--- src/rtl/dram_req_queue.sv ---
// dram_req_queue: in-order request buffer in front of dram_ctrl.
// L2 requests are accepted over a valid/ready handshake, stored in a small
// FIFO (NOPs are accepted but never stored), then issued one at a time to
// the controller over cmd_req/cmd_ack with at least one idle cycle between
// consecutive commands.
//
// Handshakes:
//   l2 side : a request transfers on a rising edge where l2_req_valid and
//             l2_req_ready are both 1; ready depends only on occupancy.
//   cmd side: cmd_req is held with stable fields until a rising edge with
//             cmd_ack=1; cmd_ack is ignored whenever cmd_req is 0.
module dram_req_queue #(
   parameter int L2_REQ_WIDTH = 22,
   parameter int NUM_OF_BANKS = 8,
   parameter int NUM_OF_ROWS  = 128,
   parameter int NUM_OF_COLS  = 8,
   parameter int FIFO_DEPTH   = 4
) (
   input  logic                            clk,
   input  logic                            rst_b,
   input  logic                            l2_req_valid,
   input  logic [L2_REQ_WIDTH-1:0]         l2_req_instr,
   output logic                            l2_req_ready,
   output logic [1:0]                      cmd,
   output logic                            cmd_req,
   input  logic                            cmd_ack,
   output logic [$clog2(NUM_OF_BANKS)-1:0] bank_id,
   output logic [$clog2(NUM_OF_ROWS)-1:0]  row_id,
   output logic [$clog2(NUM_OF_COLS)-1:0]  col_id,
   output logic [$clog2(FIFO_DEPTH):0]     q_count,
   output logic [1:0]                      fsm_state
);

   localparam int BANK_W   = $clog2(NUM_OF_BANKS);
   localparam int ROW_W    = $clog2(NUM_OF_ROWS);
   localparam int COL_W    = $clog2(NUM_OF_COLS);
   localparam int PTR_W    = $clog2(FIFO_DEPTH);
   localparam int CNT_W    = PTR_W + 1;
   localparam int ENTRY_W  = 2 + BANK_W + ROW_W + COL_W;
   localparam int CMD_LSB  = L2_REQ_WIDTH - 2;
   localparam int BANK_LSB = CMD_LSB - BANK_W;
   localparam int ROW_LSB  = BANK_LSB - ROW_W;
   localparam int COL_LSB  = ROW_LSB - COL_W;
   localparam logic [CNT_W-1:0] FULL_CNT = CNT_W'(FIFO_DEPTH);

   typedef enum logic [1:0] {
      IDLE = 2'd0,
      REQ  = 2'd1,
      GAP  = 2'd2
   } state_t;

   state_t                 state, state_nxt;
   logic [ENTRY_W-1:0]     mem [FIFO_DEPTH];
   logic [PTR_W-1:0]       wr_ptr, rd_ptr;
   logic [CNT_W-1:0]       count;
   logic [ENTRY_W-1:0]     head;
   logic                   push, pop, load;
   logic                   rsvd_unused;

   // Reserved request bits carry no meaning for this block.
   assign rsvd_unused = ^l2_req_instr[COL_LSB-1:0];

   // Enqueue side: ready from occupancy only; NOPs complete the handshake but are not stored.
   assign l2_req_ready = (count != FULL_CNT);
   assign push = l2_req_valid && l2_req_ready && (l2_req_instr[L2_REQ_WIDTH-1 -: 2] != 2'b00);
   assign head = mem[rd_ptr];
   assign q_count = count;

   // FIFO storage; written only on a push, so no reset is needed.
   always_ff @(posedge clk) begin
      if (push) begin
         mem[wr_ptr] <= l2_req_instr[L2_REQ_WIDTH-1 -: ENTRY_W];
      end
   end

   // Pointers wrap naturally (depth is a power of 2); occupancy tells full from empty.
   always_ff @(posedge clk) begin
      if (!rst_b) begin
         wr_ptr <= '0;
         rd_ptr <= '0;
         count  <= '0;
      end else begin
         if (push) wr_ptr <= wr_ptr + PTR_W'(1);
         if (pop)  rd_ptr <= rd_ptr + PTR_W'(1);
         case ({push, pop})
            2'b10:   count <= count + CNT_W'(1);
            2'b01:   count <= count - CNT_W'(1);
            default: count <= count;
         endcase
      end
   end

   // Issue FSM state register.
   always_ff @(posedge clk) begin
      if (!rst_b) state <= IDLE;
      else        state <= state_nxt;
   end

   // Issue FSM next-state: IDLE waits for an entry, REQ waits for ack, GAP forces one low cycle.
   always_comb begin
      state_nxt = state;
      case (state)
         IDLE:    if (count != '0) state_nxt = REQ;
         REQ:     if (cmd_ack)     state_nxt = GAP;
         GAP:     state_nxt = IDLE;
         default: state_nxt = IDLE;
      endcase
   end

   // Issue FSM outputs: request level, head pop on ack, field load on leaving IDLE.
   always_comb begin
      cmd_req   = (state == REQ);
      pop       = (state == REQ) && cmd_ack;
      load      = (state == IDLE) && (count != '0);
      fsm_state = state;
   end

   // Field registers: captured from the head when a command starts, held otherwise.
   always_ff @(posedge clk) begin
      if (!rst_b) begin
         cmd     <= '0;
         bank_id <= '0;
         row_id  <= '0;
         col_id  <= '0;
      end else if (load) begin
         cmd     <= head[ENTRY_W-1 -: 2];
         bank_id <= head[BANK_LSB-COL_LSB +: BANK_W];
         row_id  <= head[ROW_LSB-COL_LSB +: ROW_W];
         col_id  <= head[0 +: COL_W];
      end
   end

endmodule
--- config.mk ---
export PLATFORM = asap7
export DESIGN_NAME = dram_req_queue
export DESIGN_NICKNAME = d
export VERILOG_FILES = /design/src/rtl/dram_req_queue.sv
export SDC_FILE = /design/constraint.sdc
export NUM_CORES = 1
export LEC_CHECK = 0
export ABC_AREA = 0
export BUFFER_PORTS_ARGS = -buffer_cell BUFx4_ASAP7_75t_R
export CAP_MARGIN = 30
export CORE_MARGIN = 1
export CORE_UTILIZATION = 43
export CORNER = BC
export CTS_BUF_LIST = BUFx8_ASAP7_75t_R
export DETAILED_ROUTE_END_ITERATION = 12
export GPL_TIMING_DRIVEN = 0
export PLACE_DENSITY = 0.66
export SLEW_MARGIN = 25
export SYNTH_ARGS = -nofsm -noshare
export SYNTH_HDL_FRONTEND = slang
export SYNTH_SLANG_ARGS = --single-unit
--- constraint.sdc ---
# times in ps, capacitances in fF
create_clock -name clk -period 160 [get_ports clk]
set_input_delay 16 -clock clk [delete_from_list [all_inputs] [get_ports clk]]
set_output_delay 16 -clock clk [all_outputs]
set_load 3 [all_outputs]
# [Word level (Yosys, flattened, before mapping)]
# Memory sizes are Yosys's and may differ from the RTL's. A register that Yosys moved wholly into a read port is not among the register bits.
# Index checks and enable logic that the tools add are counted.
[totals] regBits=9 latchBits=0 ramBits=60 romBits=0 out_inout_bits=22 word_cells=31 mem_count=1
[classes] n_addsub=4 multipliers=0 n_div=0 magnitude_cmp=0 eq_ne=6 shift=0 n_mux=6 bitwise_logic=0 reduce_logical=10
[memory_table] name="mem" depth=4 word_bits=15 read_ports=1 rd_clocked_by_memory_dff=1 write_ports=1 line_no="53" source="logic [ENTRY_W-1:0] mem [FIFO_DEPTH];"
[op_table] operator="3-bit case mux with 2 select lines" n=1
[op_table] operator="2-bit by 1-bit adder with 2-bit output, second input constant" n=2
[op_table] operator="2-bit by 1-bit == test with 1-bit output, second input constant" n=2
[op_table] operator="1-bit logical AND" n=4
[op_table] operator="2-bit 2-to-1 mux" n=2
[op_table] operator="2-bit case mux with 2 select lines" n=1
[op_table] operator="2-bit nonzero test" n=2
[op_table] operator="3-bit by 1-bit adder with 3-bit output, second input constant" n=1
[op_table] operator="3-bit inequality test, second input constant" n=1
[op_table] operator="3-bit nonzero test" n=1
[op_table] operator="3-bit by 1-bit subtractor with 3-bit output, second input constant" n=1
[op_table] operator="2-bit == test, second input constant" n=1
[op_table] operator="2-bit logical NOT" n=1
[op_table] operator="1-bit 2-to-1 mux" n=2
[op_table] operator="2-bit by 1-bit inequality test with 1-bit output, second input constant" n=1
[op_table] operator="2-bit inequality test, second input constant" n=1
[op_table] operator="2-bit AND reduction" n=1
[op_table] operator="1-bit logical NOT" n=1

# [Depth between registers and ports, before layout]
# Gate-level depths: netlist of the first run.
[depth] ltp_word=5 ltp_mapped=7

# [Worst setup path after synthesis of the first run]
# OpenSTA, ideal clock, no wires.
[synth_path] kind="reg-to-reg" startpoint="register count[0], in the netlist q_count[0]" endpoint="memory mem[0][10] in the netlist's numbering" setup_ps=15.0 arrival_ps=158.1 required_time_ps=145.0 slack_ps=-13.1 path_stages_with_launch=7 path_buffers=2 cell_sequence="DFFHQNx1 -> NAND2x1 -> OA21x2 -> BUFx6f -> AND3x4 -> BUFx3 -> AO21x2"
[synth_between] elab_chain_len=5
[synth_rtl] item="from (decl)" line_no="55" source="logic [CNT_W-1:0] count;"
[synth_rtl] item="from (signal assigned)" line_no="86" source="2'b10: count <= count + CNT_W'(1);"
[synth_rtl] item="from (signal assigned)" line_no="87" source="2'b01: count <= count - CNT_W'(1);"
[synth_rtl] item="from (signal assigned)" line_no="88" source="default: count <= count;"
[synth_rtl] item="3-bit inequality test" line_no="64" source="assign l2_req_ready = (count != FULL_CNT);"
[synth_rtl] item="1-bit logical AND (2 in a row)" line_no="65" source="assign push = l2_req_valid && l2_req_ready && (l2_req_instr[L2_REQ_WIDTH-1 -: 2] != 2'b00);"
[synth_rtl] item="1-bit 2-to-1 mux" line_no="71" source="if (push) begin"
[synth_rtl] item="1-bit 2-to-1 mux (implied by the code)" line_no="72" source="mem[wr_ptr] <= l2_req_instr[L2_REQ_WIDTH-1 -: ENTRY_W];"
[synth_rtl] item="to (decl)" line_no="53"
# Every way passes these cells.

# [Final worst setup path of the first run]
[layout_path] startpoint="register count[0], in the netlist q_count[0]" endpoint="memory mem[1][7] in the netlist's numbering"
# Same word-level chain as after synthesis.

==> reports/results.txt, run 1 <==
The detail-routed net length per standard cell is 1.910 um. The cell type with the largest total area after synthesis is DFFHQNx1. The maximum fanout along the worst path was 8; the antenna diode count was 0. From synthesis to final layout, the design area changed by 24.98%.

In this run the core area contains 41 standard-cell rows. For the overall global routing resource usage, the log shows 0.07849. In this run the clock root is driven by a BUFx8.

For this run the aggregate overflow at the end of global routing stands at 0. Walking the worst path, the cells encountered are NAND2x1, OA21x2, AND3x4, BUFx6f, NOR2x1, AO21x2. The logs give 0.404 for the fraction of power consumed by combinational cells and 9 for the number of buffers created by CTS.

The tools report the cell area after synthesis as 55.33 um^2. The flow ran to the end, but the final reports show violations. Switching portion of total power: 0.3141. After clock tree synthesis, the clock-pin slew on the worst setup and hold paths is 13 ps. The logs give 1.736 mm for the first-pass GRT wire length and -24.26 ps for the worst slack at placement.

The slack of the critical path was -14.14 ps. STA classifies the critical path startpoint as a flip-flop. CTS built an H-tree with a depth of 3. Data arrives at the worst endpoint at 212 ps. Timing would allow up to 5743 MHz.

For the count of final max-slew check failures, the log shows 0. From left edge to right edge, the die measures 13.34 um. The checks that failed: setup timing. The clock net sink count is 84. The worst-case headroom to the max-slew limit is 0.8646, and the flip-flop and latch count after synthesis is 84.

After synthesis, the netlist uses 24 different library cells. The count of nets left with antenna violations once routing finished came out at 0. Entering global routing, the biggest net connects 14 pins. The clock arrives with 3.097 ps of skew.

Counting instances in the post-synthesis netlist gives the leading cell types as DFFHQNx1, NOR2x1, AO21x2. The logs give 48 for the I/O pin total and 178.0 um^2 for the die outline area. Across all layers, the routed design uses 3774 vias. The core region is 124.9 um^2. The layout net count came out at 528. The xor and xnor fraction of the mapped netlist area was 0.01159; the final setup violation count was 65. Portion of total power attributed to sequential cells: 0.438. For the maximum count of clock buffers along a single path, the log shows 2. Setup repair after global routing could not meet its margin everywhere. The cell type group with the largest total delay on the critical path is simple AND/OR/NAND/NOR gates. The leading cell type by number of instances after synthesis was DFFHQNx1.

After detailed routing, the number of remaining DRC violations is 0. The worst-case IR drop observed on VDD is 24.40 mV. Summed over all nets, the switching power comes to 1210 uW.

The critical path in this run is classified as reg -> reg. The number of buffers and inverters on the critical path was 1. Routability-driven placement finished with a final weighted congestion of 0.5420.

TritonCTS built the clock tree. For this block, the initial DRC count from the detailed router was 53. Cell internal power was estimated by the tool at 2643 uW. The compound-cell area share of the yosys netlist is 0.2437, and the post-synth net total is 443. Maximum cell stage delay along the critical path: 43 ps. The die is 13.34 um tall.

Ranked by total cell area, the synthesized netlist is headed by DFFHQNx1, NOR2x1, AO21x2, OA211x2, AO21x1. The number of optimization iterations in the first detailed-route pass was 4; the count of maximum capacitance violations was 0. The most frequently used flop master after synthesis was DFFHQNx1. For the final hold violation count, the log shows 0. The portion of the post-synthesis area used by sequential elements is 0.4427. The synthesized area per cell is 0.1327 um^2. The analysis attributes to cell leakage a power of 0.04705 uW. Among all stages on the critical path, the largest delay is contributed by DFFHQNx1. The fraction of the mapped netlist area in simple logic gates came out at 0.2177. The cell count after synthesis came out at 417. Port buffering added 40 buffers. The worst hold path class was in -> reg. Dividing the detail-routed via count by the number of cells gives 6.407.

The post-layout minimum cycle time is 174.1 ps. The slew at the pin closest to its max-slew limit was 43.32 ps. The fraction of final layout cells sized beyond drive strength 1 was 0.4931.

The warning count from the yosys run was 1; the number of global-route vias before repair was 3511. The HPWL after detailed placement is 750.4 um. Wires add up to 1.125 mm.

The adder and majority gate portion of the synthesized area is 0. By area, the combinational part of the netlist is dominated by compound AO/OA/AOI/OAI gates. The starting utilization of the core area came out at 0.4429. In this run the power density over the cells is 55730 nW/um^2. The tools report the sort of element at the end of the critical path as a flip-flop.

The power share of the clock group came out at 0.158. The fraction of synthesis flops using an asynchronous set or reset pin is 0, and the ratio of final minimum period to clock period is 1.088. The area fraction of the dominant cell type after synthesis works out to 0.4427. STA puts the critical path data required time at 198 ps.

Hold is met by 7.245 ps. For the clock latency reported for the late side of the worst-skew pair, the log shows 42 ps.
cell usage in the layout (no fill, tap or decap), drive strengths merged:
| cell type | n |
|---|---|
| AND2 | 8 |
| AND3 | 7 |
| AND4 | 2 |
| AO21 | 76 |
| AOI21 | 3 |
| BUF | 112 |
| DFFHQN | 84 |
| INV | 46 |
| NAND2 | 33 |
| NOR2 | 59 |
| OA21 | 6 |
| OA211 | 30 |
| OAI21 | 15 |
| OR2 | 15 |
| OR3 | 3 |
| OR4 | 2 |
| OR5 | 2 |
| XNOR2 | 4 |
path summary, 6_finish.rpt:
kind	start	to	slack [ps]	cells past startpoint
setup / recovery	q_count[0]$_SDFFE_PN0P_	mem[1][7]$_DFFE_PP_	-14	6
hold / removal	l2_req_instr[16]	mem[3][9]$_DFFE_PP_	7	3
setup reg to reg	q_count[0]$_SDFFE_PN0P_	mem[1][7]$_DFFE_PP_	-14	6
hold reg to reg	mem[1][13]$_DFFE_PP_	mem[1][13]$_DFFE_PP_	48	2
logic make-up after synthesis:
family                    count (synthesis)
and+or+nand+nor                         131
xor gates and xnor gates                  4
buffers and inverters                    68
DFF                                      84
AOI/OAI and AO/OA                       130
flip-flops by register name, summed over array words and instances, names as in the netlist:
signal and flops:
fsm_state 2, wr_ptr 2, rd_ptr 2, cmd 2, col_id 3, mem 60
q_count 3, bank_id 3, row_id 7
through the flow:
step | setup TNS, ps | util | power [uW] | cells | instance area (um^2)
CTS | -960.5 | 0.5379 | 3764 | 575 | 67.20
detailed placement | -1607 | 0.5041 | 3110 | 539 | 62.99
floorplan | -670.8 | - | 2824 | 417 | 56.51
finish | -692.8 | 0.5535 | 3854 | 589 | 69.15
global placement | -1510 | 0.5041 | 3097 | 539 | 62.99
global route | -974.1 | 0.5535 | 3973 | 589 | 69.15
metal layers:
| metal | up-vias | global-route usage | routed length [um] |
|---|---|---|---|
| M4 | 33 | 0.01298 | 57 |
| M7 | - | 0 | 0 |
| M6 | 0 | 0 | 0 |
| M2 | 2058 | 0.1908 | 497 |
| M3 | 143 | 0.1499 | 531 |
| M5 | 0 | 0.03131 | 38 |
| M1 | 1540 | - | - |
layout make-up:
type | instances | area, um^2
plain buffers | 26 | 3.791
clock buffers | 11 | 1.925
clock inverters | 5 | 0.3208
fillers | 691 | 55.78
inverters | 41 | 1.895
multi-input cells | 265 | 27.29
flip-flops and latches | 84 | 24.49
well taps | 82 | 2.391
repair buffers | 75 | 7.042
worst reg2reg max path, delay by kind of cell (launching register included):
family          cells  stage delay [ps]
compound gates      2               49
buf+inv             1               20
flops               1               43
simple gates        3               60
power groups by stage:
stage	logic (uW)	clock network, uW	registers [uW]
3_5_place_dp	1410	0	1700
6_report	1560	608	1690
2_1_floorplan	1150	0	1680
5_1_grt	1630	638	1710
3_3_place_gp	1400	0	1700
4_1_cts	1480	614	1680
what timing repair did:
action / 4_1_cts / 5_1_grt
endpoints found under the setup margin: 78 / 79
hold buffers: 16 / 0
endpoints found under the hold margin: 60 / 0
setup buffers: 3 / 11
resized for setup: 21 / 21
pin swaps: 1 / 2
cloned: 2 / 3
No activity file was read; power rests on OpenSTA's default activity.
==> run 2, diff against run 1 <==
--- a/config.mk
+++ b/config.mk
@@ -15,6 +15,7 @@
 export DETAILED_ROUTE_END_ITERATION = 12
 export GPL_TIMING_DRIVEN = 0
 export PLACE_DENSITY = 0.66
+export SKIP_LAST_GASP = 1
 export SLEW_MARGIN = 25
 export SYNTH_ARGS = -nofsm -noshare
 export SYNTH_HDL_FRONTEND = slang
==> reports/results.txt, run 2 (synthesis results as in run 1) <==
The first-pass GRT wire length is 1.736 mm, and the largest net degree at the start of global routing is 14. Pin placement for this block handled 48 I/O pins. The slack of the critical path is -14.15 ps, and the filler-free cell count of the finished design is 589.

The ratio of final minimum period to clock period came out at 1.088. Summing all flip-flop and latch instances after layout gives 24.49 um^2. The worst-case register-to-register setup slack was -14 ps; the count of final max-slew check failures was 0. Across all hold checks on the routed design, the worst slack comes to 7.366 ps. The slowest cell on the critical path is DFFHQNx1.

The largest registers in the layout are mem (60), row_id (7). Setup violations remaining at the end of the flow were counted as 68. Average via count per standard cell: 6.416.

Detail-routed net length per standard cell: 1.912 um. The top cell types in the final layout, fill and taps aside, are DFFHQNx1, NOR2x1, AO21x2. The tools report the final antenna-violating net count as 0. The cell sitting at the root of the clock tree is a BUFx8.

The logs give 750.4 um for the detailed-placement wirelength estimate and 124.9 um^2 for the total core area. Counting buffers and inverters, the worst setup path is 6 cells deep. Relative to the synthesized area, the layout overhead comes to 24.69%. The remaining routing DRC violations was 0; the sum of internal, switching and leakage power was 3843 uW.

The register with the most flip-flops in the final layout is mem. For the final hold violation count, the log shows 0. The tightest min-delay check is of the in -> reg type. VDD sags by at most 24.39 mV. For the overall global routing resource usage, the log shows 0.07849. Fraction of final layout cells sized beyond drive strength 1: 0.4872. Max-cap violations in this run came to 0.

The final reports fail on setup timing. The most frequent standard cell in the layout excluding fill and tap cells is DFFHQNx1. The number of global-route vias before repair was 3511.

Routability congestion estimate from global placement: 0.5420. The number of antenna diodes in the final layout is 0. STA classifies the critical path endpoint as a flip-flop.

Number of filler instances in the final layout: 685. TritonCTS built the clock tree. The worst register-to-register path begins at q_count[0]$_SDFFE_PN0P_. STA classifies the critical path startpoint as a flip-flop. The floorplan row count came out at 41. The tools report the leakage component of the power as 0.04688 uW. The worst setup path is of the reg -> reg kind.

The worst path arrival time was 211 ps. The slew at the pin closest to its max-slew limit is 43.42 ps. For the number of optimization iterations in the first detailed-route pass, the log shows 2. For this run, the post-layout net count is 528. Setup repair after global routing could not meet its margin everywhere. Broken down by cell family, the worst path's largest delay share belongs to simple AND/OR/NAND/NOR gates. The die span in y was 13.34 um.

In this design, the stage delay of the slowest critical-path cell is 43 ps. Buffers placed on the I/O ports in this run total 40. The number of buffers and inverters on the critical path was 1; the worst slack at placement was -24.26 ps. The flip-flop count of the largest register after layout came out at 60. The critical path ends at mem[1][8]$_DFFE_PP_.

The clock net in this run drives a total of 84 sinks. The logs give 5742 MHz for the achievable clock frequency and 0.8643 for the worst-case headroom to the max-slew limit. After clock tree synthesis, the clock-pin slew on the worst setup and hold paths is 13 ps. STA puts the critical path data required time at 197 ps. The total wire length after detailed routing is 1.126 mm, and the starting utilization of the core area is 0.4429. After global routing the overflow that remains totals 0. The clock latency reported for the late side of the worst-skew pair was 41 ps; the die outline area was 178.0 um^2. For this design the ratio of total power to cell area is 55700 nW/um^2. Across all layers, the routed design uses 3779 vias. Summing all multi-input logic gate instances after layout gives 27.18 um^2. The post-layout minimum cycle time is 174.2 ps. Walking the worst path, the cells encountered are NAND2x1, OA21x2, AND3x4, BUFx12f, NOR2x1, AO21x2.

The run finished, with violations left. The count of cells along the worst register-to-register path was 6. Clock tree synthesis inserted a total of 9 buffers.

The tools report the endpoint of the most critical register-to-register path as mem[1][8]$_DFFE_PP_. The run gives 0.5522 as the share of the core filled with cells in the final layout. Maximum fanout along the worst path: 8.

The largest clock skew in the final design is 2.550 ps. CTS built an H-tree with a depth of 3. The number of DRC markers after the initial detailed-route iteration was 69. Including well taps, the total number of placed cells is 539.

The maximum count of clock buffers along a single path is 2. The most critical setup path has its startpoint at q_count[0]$_SDFFE_PN0P_. The die span in x came out at 13.34 um.
run 2: cell count changes in the layout (fill, tap and decap cells not counted):
cell | before | now
BUFx4 | 38 | 39
BUFx4f | 4 | 3
INVx1 | 37 | 38
INVx2 | 6 | 5
INVx3 | 1 | 2
INVx4 | 2 | 1
NOR2x1 | 44 | 46
NOR2x2 | 15 | 13
run 2: repair_timing:
item	4_1_cts	5_1_grt
endpoints found under the hold margin	60	0
setup endpoints to repair	78	79
gates resized for setup	21	16
hold buffers	16	0
setup buffers	3	11
gates cloned	2	3
pin swaps	1	2
run 2: worst min-delay path by stage:
| stage | slack, ps | cells after the start | startpoint | end |
|---|---|---|---|---|
| finish | 7 | 3 | l2_req_instr[19] | mem[1][12]$_DFFE_PP_ |
| floorplan | 20 | 1 | l2_req_instr[7] | mem[0][0]$_DFFE_PP_ |
| CTS | 7 | 3 | l2_req_instr[19] | mem[1][12]$_DFFE_PP_ |
| global route | 7 | 3 | l2_req_instr[8] | mem[0][1]$_DFFE_PP_ |
| detailed placement | 39 | 2 | l2_req_instr[18] | mem[3][11]$_DFFE_PP_ |
| global placement | 39 | 2 | l2_req_instr[16] | mem[2][9]$_DFFE_PP_ |
run 2: tightest hold or removal path, delay by kind of cell:
kind,cells,cell delay [ps]
compound gates,1,15
buf+inv,2,29
run 2: layer usage:
layer	track usage	wire, um	vias up
M3	0.1499	529	140
M5	0.03131	38	0
M2	0.1908	502	2068
M4	0.01298	55	31
M1	-	-	1540
M7	0	0	-
M6	0	0	0
run 2: cell type report:
type,instances,area share
multi-input cells,265,0.3939
flip-flops and latches,84,0.3550
repair buffers,75,0.1019
plain buffers,26,0.05495
well taps,82,0.03466
clock buffers,11,0.02790
inverters,41,0.02705
clock inverters,5,0.004649
run 2: metrics by stage:
| step | TNS, ps | instance area, um^2 |
|---|---|---|
| 5_1_grt | -984.5 | 68.99 |
| 2_1_floorplan | -670.8 | 56.51 |
| 3_3_place_gp | -1510 | 62.99 |
| 3_5_place_dp | -1607 | 62.99 |
| 4_1_cts | -960.5 | 67.20 |
| 6_report | -687.1 | 68.99 |
run 2: where the power goes:
part / switching [uW] / internal (uW)
Sequential: 284 / 1400
Combinational: 635 / 916
Clock: 284 / 322
==> run 3, diff against run 2 <==
--- a/config.mk
+++ b/config.mk
@@ -12,9 +12,10 @@
 export CORE_UTILIZATION = 43
 export CORNER = BC
 export CTS_BUF_LIST = BUFx8_ASAP7_75t_R
+export CTS_CLUSTER_SIZE = 20
 export DETAILED_ROUTE_END_ITERATION = 12
 export GPL_TIMING_DRIVEN = 0
-export PLACE_DENSITY = 0.66
+export PLACE_DENSITY = 0.71
 export SKIP_LAST_GASP = 1
 export SLEW_MARGIN = 25
 export SYNTH_ARGS = -nofsm -noshare
==> reports/results.txt, run 3 (synthesis results as in run 1) <==
The final reports fail on setup timing. In the routed design, unresolved DRC markers number 0. CTS built an H-tree with a depth of 3. The worst flop-to-flop path startpoint is q_count[0]$_SDFFE_PN0P_. The register with the most flip-flops in the layout has 60 of them.

The clock latency reported for the late side of the worst-skew pair was 42 ps; the clock-pin transition on the worst setup and hold timing paths was 15 ps. The detail-routed net length per standard cell is 1.889 um, and the maximum cell stage delay along the critical path is 40 ps. With fillers left out, the area of the finished cells amounts to 69.42 um^2. The run gives 124.9 um^2 as the total core area. The logs give 9 for the number of buffers created by CTS and 737.4 um for the detailed-placement wirelength estimate.

The worst-case register-to-register setup slack was -8 ps. In this run the worst path has a maximum fanout of 10. In this design, the largest share of critical-path delay is due to simple AND/OR/NAND/NOR gates. Share of the core filled with cells in the final layout: 0.5556.

Worst-case headroom to the max-slew limit: 0.8501. The total wire length after detailed routing was 1.101 mm; the ratio of final minimum period to clock period was 1.050. The starting utilization of the core area was 0.4429.

Across the VDD grid, the largest voltage drop is 23.76 mV. The fraction of final layout cells sized beyond drive strength 1 is 0.4950, and the count of cells along the worst register-to-register path is 6. For this run, the post-layout net count is 522. TritonCTS built the clock tree.

Largest register by flop count: mem. The slew at the pin closest to its max-slew limit was 47.95 ps. The number of global-route vias before repair was 3421. The largest registers in the layout are mem (60), row_id (7). The tools report the leakage component of the power as 0.04737 uW.

Worst hold path class: in -> reg. The tools report the maximum count of clock buffers along a single path as 2. Kind of start point of the critical path: a flip-flop. The area growth from synthesis to layout is 25.45%. The die is 13.34 um tall. The largest net degree at the start of global routing was 16; the final antenna-violating net count was 0. For the vias after detailed routing, the log shows 3767. The floorplan step defined a die boundary enclosing 178.0 um^2.

The library cell used as clock root buffer is BUFx8. The overall global routing resource usage is 0.07867. The startpoint identified for the worst hold timing path is l2_req_instr[18]. Final hold violation count: 0. The worst register-to-register path ends at mem[3][2]$_DFFE_PP_.

The flow ran to the end, but the final reports show violations. The number of optimization iterations in the first detailed-route pass is 3. The number of DRC markers after the initial detailed-route iteration came out at 41.

The count of final max-slew check failures was 0. For the slack of the critical path, the log shows -8.067 ps. The die is 13.34 um wide. For the floorplan row count, the log shows 41. The critical path is of the reg -> reg type. The setup total negative slack was -201.7 ps; the number of buffers and inverters on the critical path was 1. The capture endpoint of the worst hold path is mem[3][11]$_DFFE_PP_. Dividing total power by cell area gives a power density of 55160 nW/um^2. Setup violations remaining at the end of the flow were counted as 59. The tools report the routability congestion estimate from global placement as 0.5265. The tools report the sort of element at the end of the critical path as a flip-flop.

Setup repair after global routing could not meet its margin everywhere. Counting instances, the worst hold path has a depth of 3. Among all stages on the critical path, the largest delay is contributed by DFFHQNx1. The tools report the endpoint required time on the critical path as 198 ps.

The layout has 633 filler cells. The antenna diode count is 0. Timing would allow up to 5950 MHz. The average via count per standard cell works out to 6.461. The run gives 84 as the clock net sink count. The worst path arrival time was 206 ps. In this run the count of I/O pins placed on the die edge is 48. The post-layout minimum cycle time was 168.1 ps; the sum of overflow across all layers after global routing was 0.

The library cell used most frequently in the layout, excluding fill and tap cells, is DFFHQNx1. Buffers placed on the I/O ports in this run total 40. The first global-routing pass estimated 1.735 mm of wire.

Traced cell by cell, the critical path runs through NAND2x1, OA21x2, AND3x4, BUFx12f, NOR2x1, AO21x2. Post-placement cell area: 62.99 um^2. Between clock sinks in the finished design, the worst skew comes to 2.479 ps.

The library cells used most frequently in the layout, excluding fill and tap cells, are DFFHQNx1, AO21x2, NOR2x1. Max-cap violations in this run came to 0.
==> run 3: cell count changes in the layout (fill, tap and decap cells not counted), sizes merged <==
| cell | previous run | this run |
|---|---|---|
| INV | 46 | 48 |
| BUF | 112 | 104 |
==> run 3: worst min-delay path: stages <==
cell	delay, ps
BUFx2	10
BUFx4	18
AO21x1	15
==> run 3: routing by layer <==
metal,vias to the layer above,wire length (um),global-route usage
M1,1528,-,-
M2,2022,468,0.1922
M3,189,512,0.1459
M4,28,91,0.02126
M5,0,29,0.02760
M6,0,0,0
M7,-,0,0
==> run 3: where the power goes <==
part	internal (uW)	switching (uW)	leakage, uW
Sequential	1400	282	0.0129
Combinational	907	638	0.0326
Clock	284	318	0.00184
==> run 3: per-stage QoR <==
step / setup WS, ps / std cells / hold WS [ps] / power, uW
2_1_floorplan: -11.54 / 417 / 19.58 / 2824
3_3_place_gp: -22.33 / 539 / 39.15 / 3094
3_5_place_dp: -24.74 / 539 / 39.25 / 3108
4_1_cts: -3.490 / 578 / 5.209 / 3796
5_1_grt: -9.099 / 583 / 4.419 / 3951
6_report: -8.067 / 583 / 5.380 / 3829
==> run 3: worst max path at each step <==
stage	to	startpoint	cells past startpoint
after floorplan	mem[0][10]$_DFFE_PP_	q_count[1]$_SDFFE_PN0P_	7
after global routing	mem[1][4]$_DFFE_PP_	q_count[0]$_SDFFE_PN0P_	6
after global placement	mem[0][8]$_DFFE_PP_	q_count[1]$_SDFFE_PN0P_	6
final	mem[3][2]$_DFFE_PP_	q_count[0]$_SDFFE_PN0P_	6
after detailed placement	mem[0][8]$_DFFE_PP_	q_count[1]$_SDFFE_PN0P_	7
after CTS	mem[0][8]$_DFFE_PP_	q_count[0]$_SDFFE_PN0P_	6
==> run 3: timing repair <==
action	CTS	global route
setup buffers	5	4
pin swaps	2	0
resized for setup	34	14
hold buffers	16	0
endpoints found under the hold margin	60	0
setup endpoints to repair	79	76
cloned	3	1
==> run 3: layout make-up <==
type | count | area, um^2 | area share
Multi-Input combinational cell | 265 | 27.47 | 0.3957
Sequential cell | 84 | 24.51 | 0.3531
Timing Repair Buffer | 69 | 6.546 | 0.09431
Buffer | 26 | 4.389 | 0.06322
Tap cell | 82 | 2.391 | 0.03445
Inverter | 41 | 1.910 | 0.02752
Clock buffer | 9 | 1.575 | 0.02268
Clock inverter | 7 | 0.6269 | 0.009032
